[src/rtl/mips_ctrl_pkg.sv]
// rtl/mips_ctrl_pkg.sv - shared encodings for the multi-cycle MIPS control sequencer
package mips_ctrl_pkg;

    typedef enum logic [3:0] {
        IDLE,
        FETCH,
        DECODE,
        EXEC_R,
        EXEC_I,
        MEM_ADDR,
        MEM_RD,
        MEM_WB,
        MEM_WR,
        ALU_WB,
        BRANCH
    } state_e;

    localparam logic [5:0] OP_RTYPE = 6'b000000;
    localparam logic [5:0] OP_ADDI  = 6'b001000;
    localparam logic [5:0] OP_ANDI  = 6'b001100;
    localparam logic [5:0] OP_ORI   = 6'b001101;
    localparam logic [5:0] OP_SLTI  = 6'b001010;
    localparam logic [5:0] OP_LW    = 6'b100011;
    localparam logic [5:0] OP_SW    = 6'b101011;
    localparam logic [5:0] OP_BEQ   = 6'b000100;
    localparam logic [5:0] OP_BNE   = 6'b000101;
    localparam logic [5:0] OP_BGTZ  = 6'b000111;

    localparam logic [2:0] ALU_ADD   = 3'b000;
    localparam logic [2:0] ALU_SUB   = 3'b001;
    localparam logic [2:0] ALU_RTYPE = 3'b010;
    localparam logic [2:0] ALU_AND   = 3'b100;
    localparam logic [2:0] ALU_OR    = 3'b101;
    localparam logic [2:0] ALU_BGTZ  = 3'b110;
    localparam logic [2:0] ALU_SLT   = 3'b111;

    localparam logic [1:0] SRCB_REG     = 2'b00;
    localparam logic [1:0] SRCB_FOUR    = 2'b01;
    localparam logic [1:0] SRCB_IMM     = 2'b10;
    localparam logic [1:0] SRCB_IMM_SH2 = 2'b11;

    localparam logic [1:0] PCSRC_ALU    = 2'b00;
    localparam logic [1:0] PCSRC_ALUOUT = 2'b01;

endpackage

[src/rtl/mem_watchdog.sv]
// rtl/mem_watchdog.sv - cycle counter that aborts a memory wait left unanswered too long
module mem_watchdog #(
    parameter int TIMEOUT_CYCLES = 255,
    parameter int TO_W           = 8
) (
    input  logic clk,
    input  logic rst_n,
    input  logic active,
    input  logic mem_ready,
    input  logic leave,
    output logic expired
);

    localparam bit             ENABLED = (TIMEOUT_CYCLES != 0);
    localparam logic [TO_W-1:0] LAST   = TO_W'(TIMEOUT_CYCLES - 1);

    logic [TO_W-1:0] cnt_q;
    logic [TO_W-1:0] cnt_d;

    // cnt_q holds the number of earlier wait cycles, so expiry lands on wait cycle TIMEOUT_CYCLES
    assign expired = ENABLED && active && !mem_ready && (cnt_q == LAST);

    always_comb begin
        cnt_d = '0;
        if (ENABLED && active && !mem_ready && !leave && !expired) begin
            cnt_d = cnt_q + TO_W'(1);
        end
    end

    always_ff @(posedge clk or negedge rst_n) begin
        if (!rst_n) begin
            cnt_q <= '0;
        end else begin
            cnt_q <= cnt_d;
        end
    end

endmodule

[src/rtl/multicycle_ctrl.sv]
// rtl/multicycle_ctrl.sv - multi-cycle MIPS control FSM driving every datapath enable
module multicycle_ctrl
    import mips_ctrl_pkg::*;
#(
    parameter int TIMEOUT_CYCLES = 255,
    parameter int TO_W           = 8
) (
    input  logic       clk,
    input  logic       rst_n,
    input  logic [5:0] op,
    input  logic       alu_zero,
    input  logic       alu_sign,
    input  logic       mem_ready,
    output logic       mem_req,
    output logic       mem_read,
    output logic       mem_write,
    output logic       iord,
    output logic       ir_write,
    output logic       pc_write,
    output logic [1:0] pc_src,
    output logic       alu_src_a,
    output logic [1:0] alu_src_b,
    output logic [2:0] alu_op,
    output logic       reg_dst,
    output logic       mem_to_reg,
    output logic       reg_write,
    output logic       instr_done,
    output logic       illegal_op,
    output logic       bus_err
);

    state_e state_q;
    state_e state_d;
    logic   wait_st;
    logic   expire;

    assign wait_st = (state_q == FETCH) || (state_q == MEM_RD) || (state_q == MEM_WR);

    mem_watchdog #(
        .TIMEOUT_CYCLES(TIMEOUT_CYCLES),
        .TO_W          (TO_W)
    ) u_wd (
        .clk      (clk),
        .rst_n    (rst_n),
        .active   (wait_st),
        .mem_ready(mem_ready),
        .leave    (state_d != state_q),
        .expired  (expire)
    );

    always_comb begin
        state_d    = state_q;
        mem_req    = 1'b0;
        mem_read   = 1'b0;
        mem_write  = 1'b0;
        iord       = 1'b0;
        ir_write   = 1'b0;
        pc_write   = 1'b0;
        pc_src     = PCSRC_ALU;
        alu_src_a  = 1'b0;
        alu_src_b  = SRCB_REG;
        alu_op     = ALU_ADD;
        reg_dst    = 1'b0;
        mem_to_reg = 1'b0;
        reg_write  = 1'b0;
        instr_done = 1'b0;
        illegal_op = 1'b0;
        bus_err    = 1'b0;

        case (state_q)
            IDLE: state_d = FETCH;
            FETCH: begin
                mem_req   = 1'b1;
                mem_read  = 1'b1;
                alu_src_b = SRCB_FOUR;
                if (mem_ready) begin
                    ir_write = 1'b1;
                    pc_write = 1'b1;
                    state_d  = DECODE;
                end
            end
            DECODE: begin
                // PC + (imm << 2) lands in ALUOut for a possible branch
                alu_src_b = SRCB_IMM_SH2;
                case (op)
                    OP_RTYPE:                         state_d = EXEC_R;
                    OP_ADDI, OP_ANDI, OP_ORI, OP_SLTI: state_d = EXEC_I;
                    OP_LW, OP_SW:                     state_d = MEM_ADDR;
                    OP_BEQ, OP_BNE, OP_BGTZ:          state_d = BRANCH;
                    default: begin
                        illegal_op = 1'b1;
                        instr_done = 1'b1;
                        state_d    = FETCH;
                    end
                endcase
            end
            EXEC_R: begin
                alu_src_a = 1'b1;
                alu_op    = ALU_RTYPE;
                state_d   = ALU_WB;
            end
            EXEC_I: begin
                alu_src_a = 1'b1;
                alu_src_b = SRCB_IMM;
                case (op)
                    OP_ANDI: alu_op = ALU_AND;
                    OP_ORI:  alu_op = ALU_OR;
                    OP_SLTI: alu_op = ALU_SLT;
                    default: alu_op = ALU_ADD;
                endcase
                state_d = ALU_WB;
            end
            ALU_WB: begin
                reg_write  = 1'b1;
                reg_dst    = (op == OP_RTYPE);
                instr_done = 1'b1;
                state_d    = FETCH;
            end
            MEM_ADDR: begin
                alu_src_a = 1'b1;
                alu_src_b = SRCB_IMM;
                state_d   = (op == OP_SW) ? MEM_WR : MEM_RD;
            end
            MEM_RD: begin
                mem_req  = 1'b1;
                mem_read = 1'b1;
                iord     = 1'b1;
                if (mem_ready) begin
                    state_d = MEM_WB;
                end
            end
            MEM_WB: begin
                reg_write  = 1'b1;
                mem_to_reg = 1'b1;
                instr_done = 1'b1;
                state_d    = FETCH;
            end
            MEM_WR: begin
                mem_req   = 1'b1;
                mem_write = 1'b1;
                iord      = 1'b1;
                if (mem_ready) begin
                    instr_done = 1'b1;
                    state_d    = FETCH;
                end
            end
            BRANCH: begin
                alu_src_a  = 1'b1;
                pc_src     = PCSRC_ALUOUT;
                instr_done = 1'b1;
                state_d    = FETCH;
                case (op)
                    OP_BEQ: begin
                        alu_op   = ALU_SUB;
                        pc_write = alu_zero;
                    end
                    OP_BNE: begin
                        alu_op   = ALU_SUB;
                        pc_write = !alu_zero;
                    end
                    default: begin
                        alu_op   = ALU_BGTZ;
                        pc_write = !alu_zero && !alu_sign;
                    end
                endcase
            end
            default: state_d = IDLE;
        endcase

        // Abort: withdraw the request so a stuck store never completes
        if (expire) begin
            mem_req   = 1'b0;
            mem_read  = 1'b0;
            mem_write = 1'b0;
            bus_err   = 1'b1;
            state_d   = FETCH;
        end
    end

    always_ff @(posedge clk or negedge rst_n) begin
        if (!rst_n) begin
            state_q <= IDLE;
        end else begin
            state_q <= state_d;
        end
    end

endmodule

[config.mk]
export PLATFORM = asap7
export DESIGN_NAME = multicycle_ctrl
export DESIGN_NICKNAME = d
export VERILOG_FILES = /design/src/rtl/mips_ctrl_pkg.sv /design/src/rtl/mem_watchdog.sv /design/src/rtl/multicycle_ctrl.sv
export SDC_FILE = /design/constraint.sdc
export NUM_CORES = 1
export LEC_CHECK = 0
export BUFFER_PORTS_ARGS = -buffer_cell BUFx2_ASAP7_75t_R
export CORE_ASPECT_RATIO = 1.25
export CORE_MARGIN = 1.5
export CORE_UTILIZATION = 40
export CORNER = TC
export DETAILED_ROUTE_END_ITERATION = 12
export PLACE_DENSITY = 0.67
export SLEW_MARGIN = 20
export SYNTH_ARGS = -nofsm -noshare
export SYNTH_HDL_FRONTEND = slang
export SYNTH_HIERARCHICAL = 1
export SYNTH_MINIMUM_KEEP_SIZE = 0
export SYNTH_SLANG_ARGS = --single-unit
[constraint.sdc]
# times in ps, capacitances in fF
create_clock -name clk -period 646 [get_ports clk]
set_input_delay 64.6 -clock clk [delete_from_list [all_inputs] [get_ports clk]]
set_output_delay 64.6 -clock clk [all_outputs]
set_load 2 [all_outputs]
# Word level (Yosys, flattened, before mapping)
# Cells that the tools add are included.
# totals
input_bits	11
mem_bits_rw	0
elab_cells	84
output_inout_bits	20
latch_bits	0
n_memories	0
mem_bits_ro	0
ff_bits	12
# classes
eq_ne	21
div_mod_pow	0
n_shift	0
magnitude_cmp	0
n_mul	0
n_reduce_logical	28
mux	32
n_addsub	1
bitwise	0
# op_table
cell	count
case mux 4 bit (7 select lines)	1
equality test 6 x 4 -> 1 bit (second input constant)	4
two-way mux 4 bit	5
equality test 6 x 3 -> 1 bit (second input constant)	3
case mux 3 bit (3 select lines)	2
two-way mux 1 bit	17
equality test 4 x 3 -> 1 bit (second input constant)	4
case mux 4 bit (4 select lines)	1
OR reduction 2 bit	7
equality test 4 bit (second input constant)	3
equality test 6 bit (second input constant)	2
OR reduction 4 bit	3
OR reduction 10 bit	1
OR reduction 3 bit	3
adder 8 x 1 -> 8 bit (second input constant)	1
equality test 4 x 2 -> 1 bit (second input constant)	2
equality test 8 bit (second input constant)	1
two-way mux 8 bit	1
zero test 6 bit	1
case mux 2 bit (3 select lines)	1
logical AND 1 bit	5
zero test 1 bit	5
equality test 4 x 1 -> 1 bit (second input constant)	1
zero test 4 bit	1
other kinds (5)	7

# Longest topological paths before layout
# Gate-level depths: netlist (run 1).
# logic_depth
depth_word	11
ltp_mapped	17
mapped_depth_nobuf	13

# Hierarchy
# Netlist (run 1), hierarchy kept.
# modules_own_cells
mod	cells_per_inst	seq_area_each_um2	instances	area_per_inst_um2
multicycle_ctrl	139	1.516	1	14.084
mem_watchdog	39	3.033	1	6.430

# Worst setup path before layout (run 1)
# No wires, ideal clock.
# synth_path
path_kind	flip-flop to flip-flop
from	register state_q[1]
to	register u_wd.cnt_q[2]
period_less_slack_ps	528.1
t_arrival_ps	506.0
slack_ps	117.9
setup_time_ps	22.0
t_required_ps	624.0
path_buffers	5
path_stages_with_launch	18
path_cell_list	DFFASRHQNx1 > BUFx3 > BUFx2 > AND2x2 > AO22x1 > AO32x1 > BUFx2 > INVx1 > NOR3x2 > BUFx2 > INVx1 > OAI21x1 > AO221x1 > BUFx6f > XNOR2x1 > OR4x1 > NOR3x1 > AND4x2
# synth_via
elab_chain_len	11
word_cells_on_any_way	28
cone_classes	eq/ne (11); mux (6); reduce/logical (11)
# synth_lines
element	line_no	text
start, declared	multicycle_ctrl.sv:32	state_e state_q;
start signal, assigned	multicycle_ctrl.sv:184	state_q <= state_d;
equality test 4 x 1 -> 1 bit or equality test 4 x 3 -> 1 bit (tied branches)	multicycle_ctrl.sv:37	assign wait_st = (state_q == FETCH) || (state_q == MEM_RD) || (state_q == MEM_WR);
logical OR 1 bit	multicycle_ctrl.sv:37	
logical OR 1 bit *	multicycle_ctrl.sv:37	
via wait_st	multicycle_ctrl.sv:34	logic wait_st;
logical AND 1 bit * (2 in series)	mem_watchdog.sv:21	assign expired = ENABLED && active && !mem_ready && (cnt_q == LAST);
two-way mux 4 bit *	multicycle_ctrl.sv:171	if (expire) begin
via state_d[0]	multicycle_ctrl.sv:33	state_e state_d;
!= test 4 bit *	multicycle_ctrl.sv:47	.leave (state_d != state_q),
zero test 1 bit *	mem_watchdog.sv:25	if (ENABLED && active && !mem_ready && !leave && !expired) begin
logical AND 1 bit * (2 in series)	mem_watchdog.sv:25	
two-way mux 8 bit *	mem_watchdog.sv:25	
via u_wd.cnt_d[2]	mem_watchdog.sv:18	logic [TO_W-1:0] cnt_d;
end signal, assigned	mem_watchdog.sv:34	cnt_q <= cnt_d;
end, declared	mem_watchdog.sv:17	logic [TO_W-1:0] cnt_q;
# The timed path passes the listed nets; every way through them passes the cells marked *.

# Worst setup path after layout (run 1)
# layout_path
from	register state_q[1]
to	register u_wd.cnt_q[5]
# layout_via
elab_chain_len	11
word_cells_on_any_way	28
cone_classes	eq/ne (11); mux (6); reduce/logical (11)
# layout_lines
element	line_no
parallel branches: the longest is 9 deep, another holds case mux 4 bit (7 select lines)	-
logical AND 1 bit *	mem_watchdog.sv:25
two-way mux 8 bit *	mem_watchdog.sv:25
via u_wd.cnt_d[5]	mem_watchdog.sv:18
# Mark *: on every way through the listed nets, which the timed path passes.

==> results by stage, run 1 <==
Final layout:
- Of the cells placed in the final design, the portion with a size suffix greater than 1 is 0.402.
- The count of cells in the finished layout, fillers not included, comes to 267.
- 0 antenna diodes ended up in the layout.
- Leaving out fill and tap cells, the most frequent cell in the layout is BUFx2_ASAP7_75t_R.
- In the layout the commonest cells are BUFx2_ASAP7_75t_R, OR3x1_ASAP7_75t_R, AND2x2_ASAP7_75t_R.
- At the end of the flow, the number of nets in the layout was 221.
- Compared with the post-synthesis result, the final layout area differs by 17.3%.

STA:
- The final-layout setup total negative slack is 0 ps.
- Across all hold checks on the routed design, the worst slack comes to 19.1 ps.
- The clock arrives with 3.11 ps of skew.
- Setup violations remaining at the end of the flow were counted as 0.
- The final-report hold violation count is 0.
- In the finished design, the share of the clock period the worst path needs comes to 0.812.
- For the pin with the worst max-slew slack, the measured transition is ~82 ps.
- The relative max-transition margin is 0.742.
- For this run, the top clock speed supported by timing is 1.91 GHz.
- Setup repair after global routing left no endpoint under its margin.
- The time the worst path needs with I/O delays and setup is ~520 ps.
- The worst setup slack after layout is 121 ps.
- The count of pins over their slew limit is 0.

Global route:
- The first-pass GRT wire length is 739 um.
- The total overflow left after global routing is 0.
- For this run, the total global-route usage over all layers was measured as 0.0542.
- The via count of the first global-routing pass came to 1571.
- Entering global routing, the biggest net connects 21 pins.

Floorplanning:
- The floorplan has 29 rows.
- From left edge to right edge, the die measures around 9.4 um.
- For this design the top-level I/O count stands at 31.
- The placeable core region is 49.9 um^2.
- The die covers 104 um^2.
- The starting utilization of the core area is 0.411.
- Measured along the y axis, the die boundary spans approximately 11 um.

Synthesis:
- The number of library cell types mapped by synthesis is 37.
- The mapped cell area is approximately 21 um^2.
- Synthesis produced 178 cells.
- The proportion of synthesized chip area in sequential cells is 0.222.
- The Yosys step of the flow raised 33 warnings.
- The number of register bits inferred by synthesis is 12.
- The mean area per synthesized cell is 0.115 um^2.

Critical path:
- STA puts the critical path data arrival time at 550 ps.
- The launching point of the worst reg2reg path is state_q[1]$_DFF_PN0_.
- The worst setup path is launched from a register.
- The critical path is of the reg -> reg type.
- The worst register-to-register path ends at u_wd/cnt_q[5]$_DFF_PN0_.
- The register-to-register path setup slack is 121 ps.
- Counting cells, the worst reg-to-reg path comes to 12.
- Data on the critical path is required at its endpoint by 671 ps.
- In this run the worst setup path begins at state_q[1]$_DFF_PN0_.
- The maximum fanout along the worst path is 11.
- The capturing element type of the critical path is a register.
- The critical path ends at u_wd/cnt_q[5]$_DFF_PN0_.

Power and ir drop:
- The leakage power is 19.3 nW.
- The total power is ~150 uW.
- The worst voltage drop across the vdd grid is 0.00114 V.
- The ratio of total power to cell area is about 6300 mW/mm^2.

Routing:
- The total number of vias is 1720.
- Summed over all layers, the routed wires come to 459 um.
- The initial DRC count is 67.
- The M4 wirelength from detailed routing is 36 um.
- Summed over all nets, wire length on M3 after detailed routing comes to 240 um.
- The ratio of routed vias to standard cells is about 6.4.
- The detailed router put a total of about 160 um of wire on M2.
- Once detail routing completed, the nets flagged for antenna violations numbered 0.
- In the routed design, unresolved DRC markers number 0.
- The detailed-route wire length per cell is 1.72 um.
- The number of detailed-route iterations in the first pass is 4.
- The uppermost layer routed is M5.

Place:
- The instance count after placement with tap cells included is ~260.
- At the placement stage, the worst setup path has a slack of 124 ps.
- The sum of net half-perimeters after detailed placement is 371 um.
- The count of input and output buffers is 29.
- The congestion estimate from routability-driven global placement came to 0.532.

Clock network:
- In this run, post-CTS repair resized a total of 0 instances.
- Clock latency on the worst-skew pair, taken at its later pin, is approximately 42 ps.
- The largest buffer count on any clock path is 2.
- The clock-pin slew on the worst setup and hold paths is 25 ps.
- The post-CTS setup buffer count is 0.
- TritonCTS built the clock tree.
- The number of clock buffers inserted by TritonCTS is 3.
- The count of hold-fix buffers inserted at cts is 0.
- The clock sink total is 12.
- The tree is rooted in a BUFx2_ASAP7_75t_R.
- The H-tree level count is 1.

Outcome:
- The run finished with clean final reports.

Worst hold path:
- The worst hold-check path type is in -> async.

Flow run:
- The number of max-capacitance violations reported is 0.
[worst min path at each step]
stage / start / end / slack, ps
6_report: rst_n / u_wd/cnt_q[2]$_DFF_PN0_ / 19
4_1_cts: rst_n / u_wd/cnt_q[4]$_DFF_PN0_ / 20
3_3_place_gp: rst_n / u_wd/cnt_q[3]$_DFF_PN0_ / 71
3_5_place_dp: rst_n / u_wd/cnt_q[4]$_DFF_PN0_ / 71
2_1_floorplan: rst_n / state_q[0]$_DFF_PN0_ / 43
5_1_grt: rst_n / u_wd/cnt_q[4]$_DFF_PN0_ / 19
[layer usage]
metal / global-route usage / vias to the layer above
M4: 0.00869 / 22
M3: 0.116 / 109
M1: - / 674
M5: 0.0200 / 0
M7: 0 / -
M2: 0.116 / 915
M6: 0 / 0
[sequential cells by signal (all words and copies together) (netlist names)]
name and cells:
state_q 4, u_wd/cnt_q 8
[synthesized netlist by cell type (all sizes together)]
| master | number | area (um^2) |
|---|---|---|
| AND2 | 15 | 1.31 |
| AND3 | 17 | 1.53 |
| AND4 | 11 | 1.20 |
| AND5 | 1 | 0.117 |
| AO21 | 9 | 0.787 |
| AO22 | 1 | 0.131 |
| AO221 | 1 | 0.146 |
| AO32 | 2 | 0.233 |
| AOI21 | 5 | 0.583 |
| AOI211 | 2 | 0.350 |
| BUF | 16 | 1.44 |
| DFFASRHQN | 12 | 4.55 |
| INV | 15 | 0.714 |
| NAND2 | 4 | 0.350 |
| NAND3 | 1 | 0.160 |
| NOR2 | 8 | 0.700 |
| NOR3 | 2 | 0.452 |
| OA21 | 6 | 0.612 |
| OA211 | 4 | 0.467 |
| OAI21 | 7 | 0.816 |
| OR2 | 6 | 0.525 |
| OR3 | 16 | 1.40 |
| OR4 | 7 | 0.714 |
| OR5 | 1 | 0.117 |
| TIEHI | 2 | 0.0875 |
| TIELO | 1 | 0.0437 |
| XNOR2 | 2 | 0.335 |
| XOR2 | 4 | 0.642 |
[critical path, stage by stage (launching register included)]
cell and delay (ps):
DFFASRHQNx1_ASAP7_75t_R 89, INVx1_ASAP7_75t_R 52, AO22x1_ASAP7_75t_R 45, AO32x1_ASAP7_75t_R 36
INVx1_ASAP7_75t_R 25, NOR3x2_ASAP7_75t_R 29, INVx1_ASAP7_75t_R 35, OAI21x1_ASAP7_75t_R 16
AO221x1_ASAP7_75t_R 39, XNOR2x1_ASAP7_75t_R 23, OR4x1_ASAP7_75t_R 40, NOR3x1_ASAP7_75t_R 33
AND4x2_ASAP7_75t_R 43
[layout make-up]
type                    instances  area, um^2
clock buffers                   4       0.394
fillers                       299        25.8
inverters                      15       0.714
multi-input cells             132        13.7
flip-flops and latches         12        4.55
well taps                      58        1.69
tie cells                      13       0.569
repair buffers                 33        2.46
[logic make-up (layout without fill, tap and decap cells)]
family / after synthesis / after routing / synth area share
other: 3 / 13 / 0.00640
buffers and inverters: 31 / 52 / 0.105
AOI/OAI and AO/OA: 37 / 37 / 0.201
and+or+nand+nor: 89 / 89 / 0.418
DFF: 12 / 12 / 0.222
xor gates and xnor gates: 6 / 6 / 0.0476
[where the power goes]
part | switching (mW) | internal, mW | leakage (nW)
logic | 0.0565 | 0.0509 | 17.1
clock network | 0.00774 | 0.00991 | 0.443
registers | 0.00613 | 0.0196 | 1.77
total | 0.0704 | 0.0804 | 19.3
[through the flow]
step	instance area, um^2	util
after global routing	24.1	0.482
after floorplan	21.0	-
after detailed placement	23.7	0.474
after CTS	24.1	0.482
final	24.1	0.482
after global placement	23.7	0.474
Power figures use the tool's default switching activity.
==> run 2: changes to the inputs <==
==> constraint.sdc (replaced) <==
# times in ps, capacitances in fF
create_clock -name clk -period 490 [get_ports clk]
set_input_delay 49 -clock clk [delete_from_list [all_inputs] [get_ports clk]]
set_output_delay 49 -clock clk [all_outputs]
set_load 2 [all_outputs]
==> run 2 against run 1 <==
  * Via count down 0.93%
  * Flip-flop and latch count unchanged
  * Clock-buffer cell count unchanged
  * Sequential power up 30%
  * Register-to-register slack worse by 100 ps
  * Sequential share of layout area down 0.23 points
  * Critical path depth up 1
  * Die area unchanged
  * Clock power up 32%
  * Final area up 1.2%
  * Critical endpoint unchanged
==> results by stage, run 2 (same netlist as run 1, synthesis figures left out) <==
Clock network:
- The clock sink total came to 12 (unchanged).
- The H-tree level count is 1 (unchanged).
- The largest buffer count on any clock path is 2 (unchanged).
- The clock latency reported for the late side of the worst-skew pair is 41 ps (about the same).
- The clock-pin slew on the worst setup and hold paths is 25 ps (about the same).
- The CTS tree is done.
- The root buffer cell is BUFx2_ASAP7_75t_R.
- The count of hold-fix buffers inserted at cts came to 0 (unchanged).
- The post-CTS setup buffer count is 0 (unchanged).
- The number of clock buffers inserted by TritonCTS was 3 (unchanged).
- The post-cts resize count is 0 (unchanged).

STA:
- The transition at the pin with the smallest max-transition slack came to 80.4 ps (-2.09 ps).
- The time the worst path needs with I/O delays and setup was 473 ps (-51.5 ps).
- The final-layout setup total negative slack came to 0 ps (unchanged).
- The worst hold margin is 5.33 ps (-13.8 ps).
- The final clock skew is 3.13 ps (+0.0211 ps).
- The relative max-transition margin is 0.749 (+0.00655).
- The count of pins over their slew limit is 0 (unchanged).
- The number of setup violations in the final report was 0 (unchanged).
- The portion of the clock cycle consumed by the worst path in the final layout is 0.966 (+0.154).
- The timing-limited maximum frequency is 2.11 GHz (+11%).
- The final-report hold violation count is 0 (unchanged).
- Setup repair after global routing left no endpoint under its margin.

Global route:
- The largest net degree at the start of global routing is 20 (-4.8%).
- The via count of the first global-routing pass is 1689 (+7.5%).
- The first-pass GRT wire length is 743 um (+0.54%).
- The all-layer global routing usage is 0.0535 (-0.000761).
- The final global-route overflow total came to 0 (unchanged).

Critical path:
- The cell seen most often among critical-path stages is INVx2_ASAP7_75t_R.
- The biggest cell delay along the critical path is 89 ps (about the same).
- The capturing element type of the critical path is a register.
- The classification of the worst setup path is reg -> reg.
- The worst setup path is launched from a register.
- The number of cells traversed by the worst register-to-register path was 13 (+1).
- The data required time at the worst endpoint is 514 ps (-158 ps).
- The data arrival time of the critical path came to 497 ps (-53 ps).
- Among all stages on the critical path, the largest delay is contributed by DFFASRHQNx1_ASAP7_75t_R.
- The maximum fanout along the worst path is 8 (-3).
- The critical path goes through INVx4 -> AND2x2 -> AO22x1 -> AO32x1 -> INVx2 -> NOR3x2 -> INVx2 -> OAI21x1 -> AO221x1 -> XNOR2x1 -> OR4x1 -> NOR3x1 -> AND4x2.

Routing:
- The post-detailed-route DRC marker count is 0 (unchanged).
- The ratio of routed vias to standard cells was 6.31 (-2.0%).
- The total number of vias is 1704 (-0.93%).
- The detailed-route wire length per cell was 1.68 um (-2.4%).
- The initial DRC count came to 48 (-28%).
- The antenna violation net count after detailed routing is 0 (unchanged).
- The number of detailed-route iterations in the first pass is 4 (unchanged).
- The final wirelength was 453 um (-1.3%).

Place:
- The instance count after placement with tap cells included was 266 (+1.1%).
- The sum of net half-perimeters after detailed placement was 372 um (+0.38%).
- The count of input and output buffers is 29 (unchanged).
- The placer's final routability congestion estimate was 0.539 (+1.2%).

Final layout:
- The number of inserted diodes is 0 (unchanged).
- The multi-input gate area in the final layout is 13.7 um^2 (unchanged).
- The fraction of final layout cells with drive strength greater than 1 came to 0.420 (+0.0179).
- The final cell count without fillers is 270 (+1.1%).
- The area occupied by registers was 4.55 um^2 (unchanged).
- The post-layout net count is 224 (+1.4%).
- The number of flip-flops in the largest register is 8 (unchanged).
- The number of fillers in the final layout is 284 (-5.0%).
- Leaving out fill and tap cells, the most frequent cell in the layout is BUFx2_ASAP7_75t_R.
- The largest registers in the layout are u_wd/cnt_q: 8 flops, state_q: 4 flops.
- Leaving out fill and tap cells, the most frequent cells in the layout are BUFx2_ASAP7_75t_R, OR3x1_ASAP7_75t_R, AND2x2_ASAP7_75t_R.
- The signed area change from the synthesized netlist to the final layout is 18.7%.
- The register with the most flip-flops in the final layout is u_wd/cnt_q.

Floorplanning:
- The number of placement rows is 29 (unchanged).
- The starting utilization of the core area is 0.411 (unchanged).
- The placeable core region is 49.9 um^2 (unchanged).
- The number of ports placed on the die boundary came to 31 (unchanged).
- The die span in x came to 9.41 um (unchanged).
- The die area is 104 um^2 (unchanged).
- The vertical die dimension is 11.0 um (unchanged).

Outcome:
- The run finished with clean final reports.

Worst hold path:
- The worst hold path belongs to the class in -> async.

Flow run:
- The number of max-capacitance violations reported was 0 (unchanged).

Power and ir drop:
- The leakage power is 19.9 nW (+2.8%).
- The ratio of total power to cell area came to 8370 mW/mm^2 (+34%).
- The worst voltage drop across the vdd grid came to 0.00132 V (+16%).
-- run 2: changes by cell type in the layout (fill, tap and decap cells not counted) --
cell | before | now
INVx2_ASAP7_75t_R | 1 | 3
BUFx3_ASAP7_75t_R | 4 | 7
INVx1_ASAP7_75t_R | 13 | 11
-- run 2: critical path: cells and delay by family (launching register included) --
kind,cells,cell delay (ps)
simple gates,5,161
compound gates,4,121
flops,1,89
buf+inv,3,58
xor+xnor,1,24
-- run 2: metrics by stage --
stage	area, um^2	util	total power [mW]	worst slack [ps]
floorplan	21.1	-	0.159	1.37
global placement	24.0	0.480	0.181	29.8
detailed placement	24.0	0.480	0.181	20.4
CTS	24.3	0.488	0.205	18.4
global route	24.3	0.488	0.212	3.30
finish	24.3	0.488	0.204	16.8
-- run 2: cell type report --
class                           count  area share
Inverter                           15      0.0305
Tie cell                           13      0.0234
Sequential cell                    12       0.187
Tap cell                           58      0.0695
Timing Repair Buffer               36       0.112
Multi-Input combinational cell    132       0.562
Clock buffer                        4      0.0162
-- run 2: metal layers --
layer	wire length (um)	share of wire	up-vias	track usage
M7	0	0	-	0
M6	0	0	0	0
M5	13	0.029	0	0.0172
M4	36	0.079	19	0.0119
M3	240	0.53	77	0.117
M2	162	0.36	929	0.110
M1	-	-	679	-
-- run 2: report_power, final --
part | total, mW | switching [mW] | internal, mW
Combinational | 0.147 | 0.0766 | 0.0705
Clock | 0.0232 | 0.0101 | 0.0131
Sequential | 0.0335 | 0.00766 | 0.0258
Total | 0.204 | 0.0944 | 0.109
-- run 2: final timing paths --
check	from	to	slack, ps
setup / recovery	state_q[3]$_DFF_PN0_	u_wd/cnt_q[5]$_DFF_PN0_	17
hold / removal	rst_n	u_wd/cnt_q[7]$_DFF_PN0_	5
setup reg to reg	state_q[3]$_DFF_PN0_	u_wd/cnt_q[5]$_DFF_PN0_	17
hold reg to reg	u_wd/cnt_q[6]$_DFF_PN0_	u_wd/cnt_q[6]$_DFF_PN0_	72
max in group asynchronous	rst_n	u_wd/cnt_q[2]$_DFF_PN0_	467
min in group clk	op[2]	state_q[1]$_DFF_PN0_	55
==> run 3: changes to the inputs <==
--- a/config.mk
+++ b/config.mk
@@ -11,7 +11,7 @@
 export CORE_UTILIZATION = 40
 export CORNER = TC
 export DETAILED_ROUTE_END_ITERATION = 12
-export PLACE_DENSITY = 0.67
+export PLACE_DENSITY = 0.66
 export SLEW_MARGIN = 20
 export SYNTH_ARGS = -nofsm -noshare
 export SYNTH_HDL_FRONTEND = slang
==> run 3 against run 2 <==
  * Fmax rose by 1.8%
  * Register-to-register slack improved by 9 ps
  * Via count rose by 1.2%
  * Worst hold slack got worse by 0.20 ps
  * Combinational power barely moved
  * Clock-buffer cell count fell by 1
  * Global-route usage barely moved
  * Total power fell by 4.1%
  * Sequential power barely moved
  * Sequential share of layout area rose by 0.14 points
==> results by stage, run 3 (same netlist as run 1, synthesis figures left out) <==
Final layout:
- Leaving out fill and tap cells, the most frequent cells in the layout are BUFx2_ASAP7_75t_R, OR3x1_ASAP7_75t_R, AND2x2_ASAP7_75t_R.
- The number of inserted diodes is 0 (unchanged).
- The design area is 24.2 um^2 (-0.72%).
- The largest registers in the layout are u_wd/cnt_q: 8 flops, state_q: 4 flops.
- The area occupied by registers is 4.55 um^2 (unchanged).
- The fraction of final layout cells with drive strength greater than 1 is 0.417 (-0.00275).
- The post-layout net count is 224 (unchanged).
- The multi-input gate area in the final layout is 13.7 um^2 (unchanged).
- The number of fillers in the final layout came to 287 (+1.1%).
- The number of flip-flops in the largest register is 8 (unchanged).
- The most common library cell in the layout ignoring fill and taps is BUFx2_ASAP7_75t_R.
- The final core utilization is 0.485 (-0.00351).
- More flip-flops sit in one register than any other, and that register is u_wd/cnt_q.
- The signed area change from the synthesized netlist to the final layout is 17.8%.

Global route:
- The largest net degree at the start of global routing is 20 (unchanged).
- The all-layer global routing usage is 0.0532 (-0.000280).
- The via count of the first global-routing pass was 1630 (-3.5%).
- The first-pass GRT wire length is 740 um (-0.40%).
- The final global-route overflow total is 0 (unchanged).

Floorplanning:
- The placeable core region was 49.9 um^2 (unchanged).
- The number of placement rows is 29 (unchanged).
- The starting utilization of the core area is 0.411 (unchanged).
- The die span in x is 9.41 um (unchanged).
- The vertical die dimension was 11.0 um (unchanged).
- The number of ports placed on the die boundary came to 31 (unchanged).
- The die area came to 104 um^2 (unchanged).

STA:
- The final clock skew is 2.67 ps (-0.459 ps).
- The number of setup violations in the final report is 0 (unchanged).
- The count of pins over their slew limit is 0 (unchanged).
- Setup repair after global routing left no endpoint under its margin.
- The timing-limited maximum frequency was 2.15 GHz (+1.8%).
- The time the worst path needs with I/O delays and setup was 465 ps (-8.59 ps).
- The final-report hold violation count was 0 (unchanged).
- The transition at the pin with the smallest max-transition slack was 80.0 ps (-0.357 ps).
- The relative max-transition margin came to 0.750 (+0.00111).
- The portion of the clock cycle consumed by the worst path in the final layout is 0.948 (-0.0175).
- The final-layout setup total negative slack was 0 ps (unchanged).

Power and ir drop:
- The ratio of total power to cell area came to 8080 mW/mm^2 (-3.4%).
- The switching power total was 92.8 uW (-1.7%).
- The switching part of the total power is 0.475 (+0.0117).
- The clock network fraction of design power is 0.082 (-0.032).
- The share of total power in combinational logic came to 0.746 (+0.024).
- The total power is 195 uW (-4.1%).
- The internal cell power is 103 uW (-6.2%).
- The worst voltage drop across the vdd grid is 0.00192 V (+46%).
- The leakage power is 19.6 nW (-1.3%).
- The sequential share of power came to 0.172 (+0.008).

Clock network:
- The clock sink total is 12 (unchanged).
- The count of hold-fix buffers inserted at cts is 0 (unchanged).
- The post-cts resize count was 0 (unchanged).
- The clock latency reported for the late side of the worst-skew pair came to 41 ps (about the same).
- The tree is rooted in a BUFx2_ASAP7_75t_R.
- The CTS tree is done.
- The post-CTS setup buffer count is 0 (unchanged).
- The clock-pin slew on the worst setup and hold paths was 23 ps (about the same).
- The H-tree level count is 1 (unchanged).
- The number of clock buffers inserted by TritonCTS is 3 (unchanged).
- The largest buffer count on any clock path is 2 (unchanged).

Place:
- The placed instance area was 24.0 um^2 (unchanged).
- The count of input and output buffers is 29 (unchanged).
- The sum of net half-perimeters after detailed placement was 361 um (-3.0%).
- The placer's final routability congestion estimate came to 0.528 (-2.0%).

Critical path:
- The classification of the worst setup path is reg -> reg.
- The number of cells traversed by the worst register-to-register path is 13 (unchanged).
- The critical path launch point type is a register.
- STA classifies the critical path endpoint as a register.
- The data arrival time of the critical path came to 489 ps (-9 ps).
- The maximum fanout along the worst path is 8 (unchanged).
- The data required time at the worst endpoint is 514 ps (about the same).

Routing:
- The antenna violation net count after detailed routing came to 0 (unchanged).
- The initial DRC count is 51 (+6.3%).
- The total number of vias came to 1725 (+1.2%).
- The post-detailed-route DRC marker count is 0 (unchanged).
- The number of detailed-route iterations in the first pass is 3 (-1).
- The final wirelength is 447 um (-1.3%).
- The ratio of routed vias to standard cells is 6.41 (+1.6%).
- The detailed-route wire length per cell came to 1.66 um (-0.96%).

Worst hold path:
- The min-delay analysis places its worst path in the category in -> async.

Flow run:
- The number of max-capacitance violations reported is 0 (unchanged).

Outcome:
- The flow ran to the end, and the final reports show no timing, DRC or antenna violations.
## run 3: path summary, 6_finish.rpt
check / start / to / slack [ps]
setup / recovery: state_q[3]$_DFF_PN0_ / u_wd/cnt_q[5]$_DFF_PN0_ / 25
hold reg to reg: u_wd/cnt_q[6]$_DFF_PN0_ / u_wd/cnt_q[6]$_DFF_PN0_ / 72
min in group clk: op[2] / state_q[1]$_DFF_PN0_ / 54
setup reg to reg: state_q[3]$_DFF_PN0_ / u_wd/cnt_q[5]$_DFF_PN0_ / 25
hold / removal: rst_n / u_wd/cnt_q[5]$_DFF_PN0_ / 5
max in group asynchronous: rst_n / u_wd/cnt_q[1]$_DFF_PN0_ / 468
## run 3: area by class of cell
type                       count  share of cell area
multi-input combinational    132               0.566
sequential                    12               0.188
timing repair buffer          36               0.113
tap                           58              0.0700
inverter                      15              0.0308
tie                           13              0.0235
clock buffer                   3             0.00905
## run 3: metrics by stage
step / std cells / worst slack (ps) / hold slack [ps]
2_1_floorplan: 188 / 1.37 / 27.8
3_3_place_gp: 266 / 34.0 / 54.9
3_5_place_dp: 266 / 30.5 / 55.0
4_1_cts: 269 / 28.0 / 6.12
5_1_grt: 269 / 8.75 / 5.25
6_report: 269 / 25.3 / 5.13
## run 3: power by group through the flow
stage | sequential (mW) | combinational, mW | clock [mW]
after floorplan | 0.0300 | 0.129 | 0
after global placement | 0.0340 | 0.147 | 0
after detailed placement | 0.0341 | 0.146 | 0
after CTS | 0.0335 | 0.146 | 0.0159
after global routing | 0.0340 | 0.152 | 0.0172
final | 0.0336 | 0.146 | 0.0161
## run 3: critical path, cell delays in order (launching register included)
cell and delay (ps):
DFFASRHQNx1_ASAP7_75t_R 86, INVx4_ASAP7_75t_R 19, AND2x2_ASAP7_75t_R 26, AO22x1_ASAP7_75t_R 31, AO32x1_ASAP7_75t_R 37, INVx2_ASAP7_75t_R 17
NOR3x2_ASAP7_75t_R 15, INVx2_ASAP7_75t_R 20, OAI21x1_ASAP7_75t_R 13, AO221x1_ASAP7_75t_R 38, XNOR2x1_ASAP7_75t_R 23, OR4x1_ASAP7_75t_R 40
NOR3x1_ASAP7_75t_R 34, AND4x2_ASAP7_75t_R 44
## run 3: metal layers
| layer | track usage | up-vias | wire (um) |
|---|---|---|---|
| M7 | 0 | - | 0 |
| M6 | 0 | 0 | 0 |
| M5 | 0.0188 | 0 | 17 |
| M4 | 0.0115 | 22 | 28 |
| M3 | 0.115 | 79 | 231 |
| M2 | 0.111 | 946 | 170 |
| M1 | - | 678 | - |
